**config.mk**
```make
export PLATFORM = ihp-sg13g2
export DESIGN_NAME = bsg_cache_nb_mhu_way_alloc
export DESIGN_NICKNAME = d
export VERILOG_FILES = /design/src/rtl/bsg_cache_nb_mhu_way_alloc.sv
export SDC_FILE = /design/constraint.sdc
export NUM_CORES = 1
export LEC_CHECK = 0
export BUFFER_PORTS_ARGS = -buffer_cell sg13g2_buf_2
export CORE_AREA = 18 18 145 98
export CTS_CLUSTER_DIAMETER = 100
export CTS_CLUSTER_SIZE = 6
export DETAILED_ROUTE_END_ITERATION = 8
export DIE_AREA = 0 0 163 116
export PLACE_DENSITY = 0.75
export SETUP_SLACK_MARGIN = 0.5
export SYNTH_ARGS = -nofsm -noshare
export SYNTH_HDL_FRONTEND = slang
export SYNTH_SLANG_ARGS = --single-unit
```
**constraint.sdc**
```tcl
create_clock -name clk_i -period 1 [get_ports clk_i]
set_input_delay 0.2 -clock clk_i [delete_from_list [all_inputs] [get_ports clk_i]]
set_output_delay 0.2 -clock clk_i [all_outputs]
set_load 0.005 [all_outputs]
```
**src/rtl/bsg_cache_nb_mhu_way_alloc.sv**
```systemverilog
// bsg_cache_nb_mhu_way_alloc
//
// Way-allocation sequencer for the non-blocking cache miss handling unit.
// It takes one tag miss at a time and reads the tag/stat state of the missed
// set. It presents the set index to the external way chooser and consumes the
// chosen way. If the chooser reports that no way is available, it backs off
// and re-reads the set. Otherwise it reserves the way by setting its
// waiting_for_fill_data stat bit, then issues one fill (plus optional evict)
// request to the DMA queue.
//
// Ports:
//   clk_i, reset_i          clock, synchronous active-high reset
//   miss_*                  incoming miss request (valid/ready, index, tag)
//   rd_*                    tag/stat read request; grant on rd_ready_i
//   valid_i/dirty_i/tag_i   per-way set state, one cycle after the read grant
//   chooser_index_o         index presented to the way chooser
//   chosen_way_i            way selected by the chooser
//   no_available_way_i      chooser reports that no way is available
//   stat_w_*                reserve-way stat write (valid/ready, index, way)
//   dma_*                   fill/evict request to the DMA queue
//   busy_o                  sequencer is not idle
//   retry_count_o           saturating count of failed choices for this miss
module bsg_cache_nb_mhu_way_alloc #(
    parameter int sets_p       = 16,
    parameter int ways_p       = 4,
    parameter int tag_width_p  = 8,
    parameter int retry_wait_p = 4,
    localparam int lg_sets_lp  = (sets_p == 1) ? 1 : $clog2(sets_p),
    localparam int lg_ways_lp  = (ways_p == 1) ? 1 : $clog2(ways_p)
) (
    input  logic                          clk_i,
    input  logic                          reset_i,

    input  logic                          miss_v_i,
    input  logic [lg_sets_lp-1:0]         miss_index_i,
    input  logic [tag_width_p-1:0]        miss_tag_i,
    output logic                          miss_ready_o,

    output logic                          rd_v_o,
    output logic [lg_sets_lp-1:0]         rd_index_o,
    input  logic                          rd_ready_i,

    input  logic [ways_p-1:0]             valid_i,
    input  logic [ways_p-1:0]             dirty_i,
    input  logic [ways_p*tag_width_p-1:0] tag_i,

    output logic [lg_sets_lp-1:0]         chooser_index_o,
    input  logic [lg_ways_lp-1:0]         chosen_way_i,
    input  logic                          no_available_way_i,

    output logic                          stat_w_v_o,
    output logic [lg_sets_lp-1:0]         stat_w_index_o,
    output logic [lg_ways_lp-1:0]         stat_w_way_o,
    input  logic                          stat_w_ready_i,

    output logic                          dma_v_o,
    output logic [lg_sets_lp-1:0]         dma_index_o,
    output logic [lg_ways_lp-1:0]         dma_way_o,
    output logic [tag_width_p-1:0]        dma_tag_o,
    output logic                          dma_evict_o,
    output logic [tag_width_p-1:0]        dma_evict_tag_o,
    input  logic                          dma_ready_i,

    output logic                          busy_o,
    output logic [7:0]                    retry_count_o
);

    localparam int cnt_width_lp = $clog2(retry_wait_p + 1);

    typedef enum logic [2:0] {
        IDLE    = 3'd0,
        READ    = 3'd1,
        CHOOSE  = 3'd2,
        BACKOFF = 3'd3,
        COMMIT  = 3'd4,
        DMA     = 3'd5
    } state_e;

    state_e                  state_q;
    logic                    miss_ready_q;
    logic                    busy_q;
    logic                    rd_v_q;
    logic                    stat_w_v_q;
    logic                    dma_v_q;
    logic [lg_sets_lp-1:0]   index_q;
    logic [tag_width_p-1:0]  tag_q;
    logic [lg_ways_lp-1:0]   way_q;
    logic                    evict_q;
    logic [tag_width_p-1:0]  evict_tag_q;
    logic [7:0]              retry_q;
    logic [cnt_width_lp-1:0] backoff_q;

    logic [7:0]              retry_d;
    logic [tag_width_p-1:0]  victim_tag_d;
    logic                    victim_evict_d;

    // Saturating increment of the failed-choice counter.
    always_comb begin
        retry_d = (retry_q == 8'hFF) ? retry_q : (retry_q + 8'd1);
    end

    // Victim selection: OR-reduce the chosen way's fields so that ways_p
    // values that are not a power of two never index out of range.
    always_comb begin
        victim_tag_d   = '0;
        victim_evict_d = 1'b0;
        for (int w = 0; w < ways_p; w++) begin
            victim_tag_d   = victim_tag_d
                           | ({tag_width_p{chosen_way_i == lg_ways_lp'(w)}}
                              & tag_i[w*tag_width_p +: tag_width_p]);
            victim_evict_d = victim_evict_d
                           | ((chosen_way_i == lg_ways_lp'(w)) & valid_i[w] & dirty_i[w]);
        end
    end

    // Sequencer FSM; every valid/ready flag is a register updated with the state.
    always_ff @(posedge clk_i) begin
        if (reset_i) begin
            state_q      <= IDLE;
            miss_ready_q <= 1'b1;
            busy_q       <= 1'b0;
            rd_v_q       <= 1'b0;
            stat_w_v_q   <= 1'b0;
            dma_v_q      <= 1'b0;
            index_q      <= '0;
            tag_q        <= '0;
            way_q        <= '0;
            evict_q      <= 1'b0;
            evict_tag_q  <= '0;
            retry_q      <= 8'd0;
            backoff_q    <= '0;
        end else begin
            case (state_q)
                IDLE: begin
                    if (miss_v_i) begin
                        index_q      <= miss_index_i;
                        tag_q        <= miss_tag_i;
                        retry_q      <= 8'd0;
                        miss_ready_q <= 1'b0;
                        busy_q       <= 1'b1;
                        rd_v_q       <= 1'b1;
                        state_q      <= READ;
                    end
                end
                READ: begin
                    if (rd_ready_i) begin
                        rd_v_q  <= 1'b0;
                        state_q <= CHOOSE;
                    end
                end
                CHOOSE: begin
                    // Read data for the granted set is present only in this cycle.
                    if (no_available_way_i) begin
                        retry_q   <= retry_d;
                        backoff_q <= cnt_width_lp'(retry_wait_p);
                        state_q   <= BACKOFF;
                    end else begin
                        way_q       <= chosen_way_i;
                        evict_q     <= victim_evict_d;
                        evict_tag_q <= victim_tag_d;
                        stat_w_v_q  <= 1'b1;
                        state_q     <= COMMIT;
                    end
                end
                BACKOFF: begin
                    // The last wait cycle is the one where the counter hits zero;
                    // the set is always re-read because its state may have moved.
                    backoff_q <= backoff_q - cnt_width_lp'(1);
                    if (backoff_q == cnt_width_lp'(1)) begin
                        rd_v_q  <= 1'b1;
                        state_q <= READ;
                    end
                end
                COMMIT: begin
                    if (stat_w_ready_i) begin
                        stat_w_v_q <= 1'b0;
                        dma_v_q    <= 1'b1;
                        state_q    <= DMA;
                    end
                end
                DMA: begin
                    if (dma_ready_i) begin
                        dma_v_q      <= 1'b0;
                        busy_q       <= 1'b0;
                        miss_ready_q <= 1'b1;
                        state_q      <= IDLE;
                    end
                end
                default: begin
                    state_q      <= IDLE;
                    miss_ready_q <= 1'b1;
                    busy_q       <= 1'b0;
                    rd_v_q       <= 1'b0;
                    stat_w_v_q   <= 1'b0;
                    dma_v_q      <= 1'b0;
                end
            endcase
        end
    end

    // Handshake flags are forced low while reset is held, including the
    // first reset cycle before the reset edge has been taken.
    assign miss_ready_o    = miss_ready_q & ~reset_i;
    assign busy_o          = busy_q & ~reset_i;
    assign rd_v_o          = rd_v_q & ~reset_i;
    assign stat_w_v_o      = stat_w_v_q & ~reset_i;
    assign dma_v_o         = dma_v_q & ~reset_i;

    assign rd_index_o      = index_q;
    assign chooser_index_o = index_q;
    assign stat_w_index_o  = index_q;
    assign stat_w_way_o    = way_q;
    assign dma_index_o     = index_q;
    assign dma_way_o       = way_q;
    assign dma_tag_o       = tag_q;
    assign dma_evict_o     = evict_q;
    assign dma_evict_tag_o = evict_tag_q;
    assign retry_count_o   = retry_q;

endmodule
```
==> flow_metrics.py, run 1 <==
metrics = {
    "synth": {
        "synth_seq_cells": 42,
        "synth.distinct_cells": 34,
        "yosysSeqAreaShare_pct": 47.67,
        "synth_cells": 274,
        "synth_common_cells": "nand2_1 (59), dfrbpq_1 (42), a21oi_1 (39)",
        "synth_area_per_cell_um2": 15.75,
        "synth_top_area_share_pct": 47.67,
        "syn_area_um2": 4316,
        "synth_flop_cell": "dfrbpq_1",
        "synth_top_area_cell": "dfrbpq_1",
        "synthTopCellsByArea": "dfrbpq_1 (48%), nand2_1 (9.9%), a21oi_1 (8.2%)",
        "ys.warnings.count": 1,
        "yosysMostFrequentCell": "nand2_1",
    },
    "place": {
        "numPlacedInstances": 430,
        "hpwl_um": 8789,
        "gp_congestion": 0.4884,
        "dp_worst_setup_slack_ps": 19.64,
        "place_area_um2": 5806,
        "numPortBuffers": 110,
    },
    "sta": {
        "grt_setup_unrepaired": "yes",
        "slew_headroom_pct": 91.25,
        "clock_skew_ps": 5.929,
        "drv_fanout": 0,
        "finalHoldViolations": 0,
        "fin_crit_sh_pct": 96.14,
        "setup-violations-final": 0,
        "slew_violations": 0,
        "fmax_ghz": 1.040,
        "min_period_ps": 961.4,
        "worst_slack_ps": 38.57,
        "tightest_slew_ps": 219.5,
    },
    "clock_network": {
        "clk_transition_reported_paths_ps": 40,
        "max-clock-path-buffers": 2,
        "cts_buffers": 9,
        "cts_tree": "built",
        "clk_latency_ps": 230,
        "cts.sinks": 42,
        "holdBufCountCts": 0,
        "cts_max_level": 3,
        "cts_root_buffer": "buf_4",
    },
    "global_routing": {
        "track_usage_pct": 8.187,
        "grt_pass1_vias": 2674,
        "antenna_found_initial": 0,
        "grt_max_degree": 9,
        "grt_pass1_wl_um": 17650,
        "overflow": 0,
    },
    "setup_path": {
        "reg2reg_depth": 5,
        "endpoint_kind": "flip-flop",
        "worstSetupPathType": "reg2reg",
        "cp.required_ps": 1100,
        "startpoint": "state_q[0]$_SDFFE_PP0P_",
        "r2r_slack_ps": 40,
        "crit_end": "retry_count_o[7]$_SDFFE_PP0P_",
        "r2r-start": "state_q[0]$_SDFFE_PP0P_",
        "crit_path_max_fanout": 7,
        "setup.worst_path.start_class": "flip-flop",
        "r2r-end": "retry_count_o[7]$_SDFFE_PP0P_",
        "crit_arrival_ps": 1060,
    },
    "power": {
        "leakage_nw": 214.7,
        "power_density_nw_per_um2": 581.4,
        "max-vdd-ir-drop_v": 0.01267,
    },
    "floorplanning": {
        "num_rows": 20,
        "die_y_um": 116,
        "start_util_pct": 45.06,
        "ios": 111,
        "die_x_um": 163,
        "dieArea_um2": 18910,
        "core_um2": 9580,
        "taps": 0,
    },
    "detailed_routing": {
        "wl_per_cell_um": 22.67,
        "postRouteAntennaNets": 0,
        "first_pass_iters": 4,
        "vias": 2534,
        "wl_metal2_um": 6598,
        "drc": 0,
        "metal4WireLength_um": 278,
        "route.top_layer_used": "Metal4",
        "via_per_inst": 4.959,
        "dr.first_iter.drc_count": 131,
        "wl_um": 11580,
        "wl_metal3_um": 4705,
    },
    "cells_and_area": {
        "antenna_cells": 0,
        "final_area_um2": 7044,
        "syn_to_final_growth_pct": 63.18,
        "layout-drive-gt1-share_pct": 49.12,
        "nets": 567,
        "fin_cells": 511,
    },
    "status": {
        "status": "completed",
    },
    "min_path": {
        "hp-class": "in2reg",
        "hp-start": "miss_tag_i[7]",
    },
    "run": {
        "maxCapViolations": 0,
    },
}
[per-stage QoR]
| stage | setup TNS [ps] | hold slack (ps) | util (%) | power [mW] |
|---|---|---|---|---|
| CTS | 0 | 128.3 | 69.94 | 4.052 |
| global route | -3.912 | 118.4 | 73.52 | 4.274 |
| finish | 0 | 137.9 | 73.52 | 4.095 |
| floorplan | 0 | 280.5 | - | 2.915 |
| global placement | 0 | 271.3 | 60.61 | 3.123 |
| detailed placement | 0 | 290.6 | 60.61 | 3.141 |
[layer usage]
layer / global-route usage, % / up-vias
Metal5: 0 / -
Metal4: 0 / 0
Metal3: 12.84 / 46
Metal2: 20.73 / 1089
Metal1: - / 1399
[logic make-up (layout without fill, tap and decap cells)]
group / count (synthesis) / in the layout / synth area share, %
AOI/OAI and AO/OA: 62 / 62 / 13.53
buffers and inverters: 39 / 235 / 6.978
DFF: 42 / 42 / 47.67
muxes: 9 / 9 / 7.482
other: 1 / 42 / 0.1681
and+or+nand+nor: 121 / 121 / 24.17
[sequential cells by signal (all words and copies together) (netlist names)]
signal,flops
rd_v_q,1
chooser_index_o,4
dma_evict_o,1
busy_q,1
miss_ready_q,1
dma_way_o,2
dma_v_q,1
backoff_q,3
state_q,3
stat_w_v_q,1
dma_tag_o,8
retry_count_o,8
dma_evict_tag_o,8
[where the power goes]
part           internal [mW]  switching [mW]  total (mW)
sequential              2.42          0.0497        2.47
clock                  0.360           0.392       0.752
combinational          0.470           0.407       0.877
total                   3.25           0.849        4.10
[what timing repair did]
action,4_1_cts,5_1_grt
pin swaps,25,25
endpoints found under the setup margin,92,92
gates resized for setup,77,23
setup buffers,48,17
[how the worst min path moves through the flow]
stage / end / depth (start not counted)
5_1_grt: dma_tag_o[1]$_SDFFE_PP0P_ / 3
3_3_place_gp: state_q[1]$_SDFFE_PP0P_ / 1
6_report: dma_tag_o[7]$_SDFFE_PP0P_ / 3
2_1_floorplan: dma_evict_tag_o[0]$_SDFFE_PP0P_ / 2
4_1_cts: dma_tag_o[7]$_SDFFE_PP0P_ / 3
3_5_place_dp: dma_tag_o[2]$_SDFFE_PP0P_ / 2
[placed cells by master, fill, tap and decap left out, drive strengths merged]
| cell | count |
|---|---|
| a21o | 1 |
| a21oi | 39 |
| a221oi | 2 |
| a22oi | 4 |
| and2 | 5 |
| and3 | 1 |
| and4 | 1 |
| buf | 218 |
| dfrbpq | 42 |
| inv | 17 |
| mux2 | 1 |
| mux4 | 8 |
| nand2 | 61 |
| nand2b | 7 |
| nand3 | 7 |
| nand3b | 3 |
| nand4 | 2 |
| nor2 | 11 |
| nor2b | 8 |
| nor3 | 6 |
| nor4 | 4 |
| o21ai | 16 |
| or2 | 3 |
| or3 | 1 |
| or4 | 1 |
| tiehi | 42 |
[critical path, cell delays in order (launching register included)]
cell and delay (ps):
dfrbpq_2 200, or2_1 150, buf_8 100, nor4_2 180
a21oi_1 110, nor3_1 90
[cell type report]
class,count,area [um^2]
clock buffers,10,137.9
repair buffers,208,2146
flip-flops and latches,42,2097
inverters,11,68.95
tie cells,42,304.8
fillers,452,2537
multi-input cells,192,2255
clock inverters,6,32.66
No activity file was read; power rests on OpenSTA's default activity.
==> run 2, diff against run 1 <==
==> constraint.sdc (replaced) <==
create_clock -name clk_i -period 1.2 [get_ports clk_i]
set_input_delay 0.24 -clock clk_i [delete_from_list [all_inputs] [get_ports clk_i]]
set_output_delay 0.24 -clock clk_i [all_outputs]
set_load 0.005 [all_outputs]
==> run 2 against run 1 <==
Net effect: clock power decreased by 15%; total power decreased by 15%; die area unchanged; clock-buffer cell count unchanged; worst hold slack improved by 43 ps; critical endpoint is now retry_count_o[5]$_SDFFE_PP0P_.
==> flow_metrics.py, run 2 (synthesis gave the netlist of run 1 again) <==
metrics = {
    "clock_network": {
        "cts_max_level": 3,
        "clk_transition_reported_paths_ps": 40,
        "cts_root_buffer": "buf_4",
        "cts_buffers": 9,
        "clk_latency_ps": 230,
        "max-clock-path-buffers": 2,
        "cts_tree": "built",
        "cts.sinks": 42,
    },
    "global_routing": {
        "overflow": 0,
        "grt_pass1_wl_um": 18090,
        "grt_pass1_vias": 2719,
        "track_usage_pct": 8.297,
        "antenna_found_initial": 0,
        "grt_max_degree": 9,
    },
    "setup_path": {
        "cp.required_ps": 1300,
        "crit_path_max_fanout": 5,
        "endpoint_kind": "flip-flop",
        "reg2reg_depth": 7,
        "r2r-end": "retry_count_o[5]$_SDFFE_PP0P_",
        "crit_arrival_ps": 1120,
        "worstSetupPathType": "reg2reg",
        "setup.worst_path.start_class": "flip-flop",
        "r2r_slack_ps": 180,
        "r2r-start": "retry_count_o[2]$_SDFFE_PP0P_",
        "startpoint": "retry_count_o[2]$_SDFFE_PP0P_",
        "crit_end": "retry_count_o[5]$_SDFFE_PP0P_",
    },
    "sta": {
        "setup-violations-final": 0,
        "clock_skew_ps": 10.69,
        "tns_ps": 0,
        "slew_violations": 0,
        "tightest_slew_ps": 214.4,
        "drv_fanout": 0,
        "grt_setup_unrepaired": "yes",
        "slew_headroom_pct": 91.45,
        "finalHoldViolations": 0,
        "min_period_ps": 1025,
        "fmax_ghz": 0.9759,
        "fin_crit_sh_pct": 85.39,
    },
    "cells_and_area": {
        "antenna_cells": 0,
        "fillers": 427,
        "syn_to_final_growth_pct": 61.03,
        "final_common_cell": "buf_2",
        "final_area_um2": 6951,
        "final_cell_mix": "buf_2 (127), buf_1 (73), tiehi (42), nand2_2 (39), a21oi_2 (26)",
        "regArea_um2": 2099,
        "layout-drive-gt1-share_pct": 51.26,
        "multi_input_area_um2": 2304,
        "nets": 573,
    },
    "floorplanning": {
        "start_util_pct": 45.06,
        "taps": 0,
        "die_x_um": 163,
        "die_y_um": 116,
        "dieArea_um2": 18910,
        "ios": 111,
        "num_rows": 20,
        "core_um2": 9580,
    },
    "status": {
        "status": "completed",
    },
    "power": {
        "switching_share_pct": 21.68,
        "max-vdd-ir-drop_v": 0.01062,
        "power_frac_comb_pct": 22.1,
        "p_switching_uw": 750.9,
        "power_frac_clock_pct": 18.5,
        "seqPwrFrac_pct": 59.4,
        "power_density_nw_per_um2": 498.2,
        "leakage_nw": 219.5,
        "p_int_mw": 2.712,
    },
    "detailed_routing": {
        "via_per_inst": 5.356,
        "wl_metal2_um": 7223,
        "vias": 2769,
        "first_pass_iters": 6,
        "wl_metal3_um": 4762,
        "postRouteAntennaNets": 0,
        "metal4WireLength_um": 775,
        "drc": 0,
        "wl_um": 12780,
        "wl_per_cell_um": 24.72,
        "dr.first_iter.drc_count": 235,
    },
    "run": {
        "maxCapViolations": 0,
    },
    "place": {
        "gp_congestion": 0.5029,
        "numPortBuffers": 110,
        "place_area_um2": 5688,
        "hpwl_um": 8620,
    },
    "min_path": {
        "hp-start": "miss_index_i[0]",
        "hp-class": "in2reg",
    },
}
[run 2: worst min path at each step]
stage,end,slack (ps),cells past startpoint
global route,chooser_index_o[0]$_SDFFE_PP0P_,160,3
detailed placement,dma_tag_o[2]$_SDFFE_PP0P_,290,2
floorplan,rd_v_q$_SDFFE_PP0P_,280,2
global placement,dma_tag_o[3]$_SDFFE_PP0P_,280,2
CTS,chooser_index_o[1]$_SDFFE_PP0P_,170,3
finish,chooser_index_o[0]$_SDFFE_PP0P_,180,3
[run 2: metal layers]
layer | track usage (%) | part of all wire (%) | vias to the layer above
Metal5 | 0 | 0.13 | -
Metal2 | 21.69 | 57 | 1215
Metal3 | 12.43 | 37 | 136
Metal4 | 0.04716 | 6.1 | 2
Metal1 | - | - | 1416
[run 2: critical path: stages (launching register included)]
cell and delay (ps):
dfrbpq_2 210, buf_8 80, nand4_1 110, buf_2 120
buf_1 80, nor4_1 130, a22oi_1 110, o21ai_1 50
[run 2: layout make-up]
class	instances	share of cell area [%]
Multi-Input combinational cell	192	33.15
Inverter	11	1.018
Tie cell	42	4.385
Clock inverter	6	0.4699
Timing Repair Buffer	214	28.79
Sequential cell	42	30.20
Clock buffer	10	1.984
[run 2: repair_timing]
item | CTS | global route
gates resized for setup | 76 | 28
pin swaps | 30 | 17
hold buffers | 0 | 0
setup buffers | 60 | 24
endpoints found under the setup margin | 92 | 92
[run 2: stage by stage]
| step | util [%] | worst slack (ps) | power (mW) | hold slack (ps) | std cells |
|---|---|---|---|---|---|
| global route | 72.56 | 93.08 | 3.589 | 164.2 | 517 |
| finish | 72.56 | 175.3 | 3.463 | 181.1 | 517 |
| CTS | 69.39 | 208.7 | 3.364 | 172.0 | 493 |
| floorplan | - | 355.2 | 2.423 | 280.6 | 315 |
| detailed placement | 59.38 | 111.0 | 2.587 | 292.1 | 417 |
| global placement | 59.38 | 162.7 | 2.574 | 284.5 | 417 |
[run 2: power by group through the flow]
stage	combinational [mW]	clock (mW)	sequential [mW]
2_1_floorplan	0.357	0	2.07
3_3_place_gp	0.498	0	2.08
3_5_place_dp	0.510	0	2.08
4_1_cts	0.674	0.639	2.05
5_1_grt	0.830	0.698	2.06
6_report	0.766	0.642	2.06
==> run 3, diff against run 2 <==
--- a/config.mk
+++ b/config.mk
@@ -12,6 +12,7 @@
 export DETAILED_ROUTE_END_ITERATION = 8
 export DIE_AREA = 0 0 163 116
 export PLACE_DENSITY = 0.75
+export RECOVER_POWER = 50
 export SETUP_SLACK_MARGIN = 0.5
 export SYNTH_ARGS = -nofsm -noshare
 export SYNTH_HDL_FRONTEND = slang
==> constraint.sdc (replaced) <==
create_clock -name clk_i -period 1 [get_ports clk_i]
set_input_delay 0.2 -clock clk_i [delete_from_list [all_inputs] [get_ports clk_i]]
set_output_delay 0.2 -clock clk_i [all_outputs]
set_load 0.005 [all_outputs]
==> run 3 against run 2 <==
Net effect: via count fell by 8.8%; critical path type unchanged; highest routed layer is now Metal4; register-to-register slack worse by 140 ps; first-iteration DRC count shrank 42%; non-clock buffer count down 6.
==> flow_metrics.py, run 3 (synthesis gave the netlist of run 1 again) <==
metrics = {
    "setup_path": {
        "crit_slowest_cell": "dfrbpq_2",
        "r2r-start": "state_q[1]$_SDFFE_PP0P_",
        "cp.required_ps": 1110,
        "crit_arrival_ps": 1070,
        "critical-path-max-stage-delay_ps": 230,
        "path_cells": "and2_1 -> nand2_2 -> o21ai_1 -> buf_1 -> a21oi_1",
        "crit_path_max_fanout": 8,
        "cpLargestDelayFamily": "compound AO/OA/AOI/OAI gates",
        "worst-path-buf-inv": 1,
        "setup.worst_path.start_class": "flip-flop",
        "startpoint": "state_q[1]$_SDFFE_PP0P_",
        "endpoint_kind": "flip-flop",
        "worstSetupPathType": "reg2reg",
    },
    "floorplanning": {
        "dieArea_um2": 18910,
        "taps": 0,
        "core_um2": 9580,
        "num_rows": 20,
        "ios": 111,
        "die_y_um": 116,
        "die_x_um": 163,
        "start_util_pct": 45.06,
    },
    "sta": {
        "drv_fanout": 0,
        "setup-violations-final": 0,
        "fmax_ghz": 1.036,
        "tns_ps": 0,
        "fin_crit_sh_pct": 96.49,
        "slew_violations": 0,
        "min_period_ps": 964.9,
        "clock_skew_ps": 5.601,
        "tightest_slew_ps": 217.7,
        "finalHoldViolations": 0,
        "worst_slack_ps": 35.10,
        "slew_headroom_pct": 91.32,
        "grt_setup_unrepaired": "yes",
    },
    "status": {
        "status": "completed",
    },
    "detailed_routing": {
        "wl_metal2_um": 6711,
        "wl_metal3_um": 4718,
        "wl_per_cell_um": 22.68,
        "wl_um": 11590,
        "metal4WireLength_um": 156,
        "postRouteAntennaNets": 0,
        "dr.first_iter.drc_count": 136,
        "via_per_inst": 4.943,
        "first_pass_iters": 4,
        "vias": 2526,
        "drc": 0,
    },
    "cells_and_area": {
        "syn_to_final_growth_pct": 61.29,
        "fin_cells": 511,
        "final_cell_mix": "buf_1 (99), buf_2 (81), tiehi (42), nand2_2 (41), dfrbpq_1 (31)",
        "antenna_cells": 0,
        "nets": 567,
        "fillers": 476,
        "fin_util_pct": 72.67,
        "layout-drive-gt1-share_pct": 41.10,
        "final_common_cell": "buf_1",
    },
    "power": {
        "fin_total_pwr_mw": 4.069,
        "max-vdd-ir-drop_v": 0.01266,
        "power_density_nw_per_um2": 584.4,
        "leakage_nw": 213.2,
    },
    "place": {
        "numPlacedInstances": 430,
        "dp_worst_setup_slack_ps": 19.64,
        "hpwl_um": 8789,
        "gp_congestion": 0.4884,
        "numPortBuffers": 110,
    },
    "global_routing": {
        "grt_pass1_vias": 2674,
        "track_usage_pct": 8.187,
        "grt_pass1_wl_um": 17650,
        "overflow": 0,
        "antenna_found_initial": 0,
        "grt_max_degree": 9,
    },
    "min_path": {
        "hp-class": "in2reg",
        "hp-start": "miss_index_i[0]",
    },
    "clock_network": {
        "cts_max_level": 3,
        "cts_root_buffer": "buf_4",
        "cts_buffers": 9,
        "max-clock-path-buffers": 2,
        "cts_tree": "built",
        "cts.sinks": 42,
        "clk_latency_ps": 230,
        "holdBufCountCts": 0,
        "clk_transition_reported_paths_ps": 40,
    },
    "run": {
        "maxCapViolations": 0,
    },
}
-- run 3: cell count changes in the layout (fill, tap and decap cells not counted), sizes merged --
cell / change
buf: -7
dlygate4sd1: +1
-- run 3: worst register-to-register path, stage by stage, from the launching register on --
cell and delay, ps:
dfrbpq_2 230, and2_1 120, nand2_2 80, o21ai_1 210, buf_1 130, a21oi_1 60
-- run 3: area by class of cell --
class	count	area, um^2	share of cell area [%]
multi-input combinational	192	2255	32.40
inverter	11	68.95	0.9904
timing repair buffer	208	2085	29.95
sequential	42	2077	29.84
tie	42	304.8	4.378
clock inverter	6	32.66	0.4691
clock buffer	10	137.9	1.981
-- run 3: final timing paths --
| kind | slack, ps | cells after the start | to |
|---|---|---|---|
| setup / recovery | 40 | 5 | retry_count_o[6]$_SDFFE_PP0P_ |
| hold / removal | 140 | 3 | chooser_index_o[0]$_SDFFE_PP0P_ |
| setup reg to reg | 40 | 5 | retry_count_o[6]$_SDFFE_PP0P_ |
| hold reg to reg | 310 | 2 | dma_way_o[0]$_SDFFE_PP0P_ |
-- run 3: per-layer routing --
layer | share of wire [%] | global-route usage, % | up-vias
Metal3 | 41 | 12.84 | 33
Metal2 | 58 | 20.73 | 1094
Metal5 | 0 | 0 | -
Metal4 | 1.3 | 0 | 0
Metal1 | - | - | 1399
-- run 3: repair_timing --
| action | in CTS | in global routing |
|---|---|---|
| setup buffers | 48 | 17 |
| endpoints found under the setup margin | 92 | 92 |
| pin swaps | 25 | 25 |
| resized for setup | 77 | 23 |
-- run 3: stage by stage --
step                      area (um^2)  hold slack, ps
after floorplan                  4924           280.5
after global placement           5806           271.3
after detailed placement         5806           290.6
after CTS                        6701           128.3
after global routing             6962           118.4
final                            6962           139.1
-- run 3: where the power goes --
| part | internal, mW | switching, mW |
|---|---|---|
| Combinational | 0.451 | 0.408 |
| Clock | 0.360 | 0.392 |
| Sequential | 2.41 | 0.0483 |
| Total | 3.22 | 0.848 |
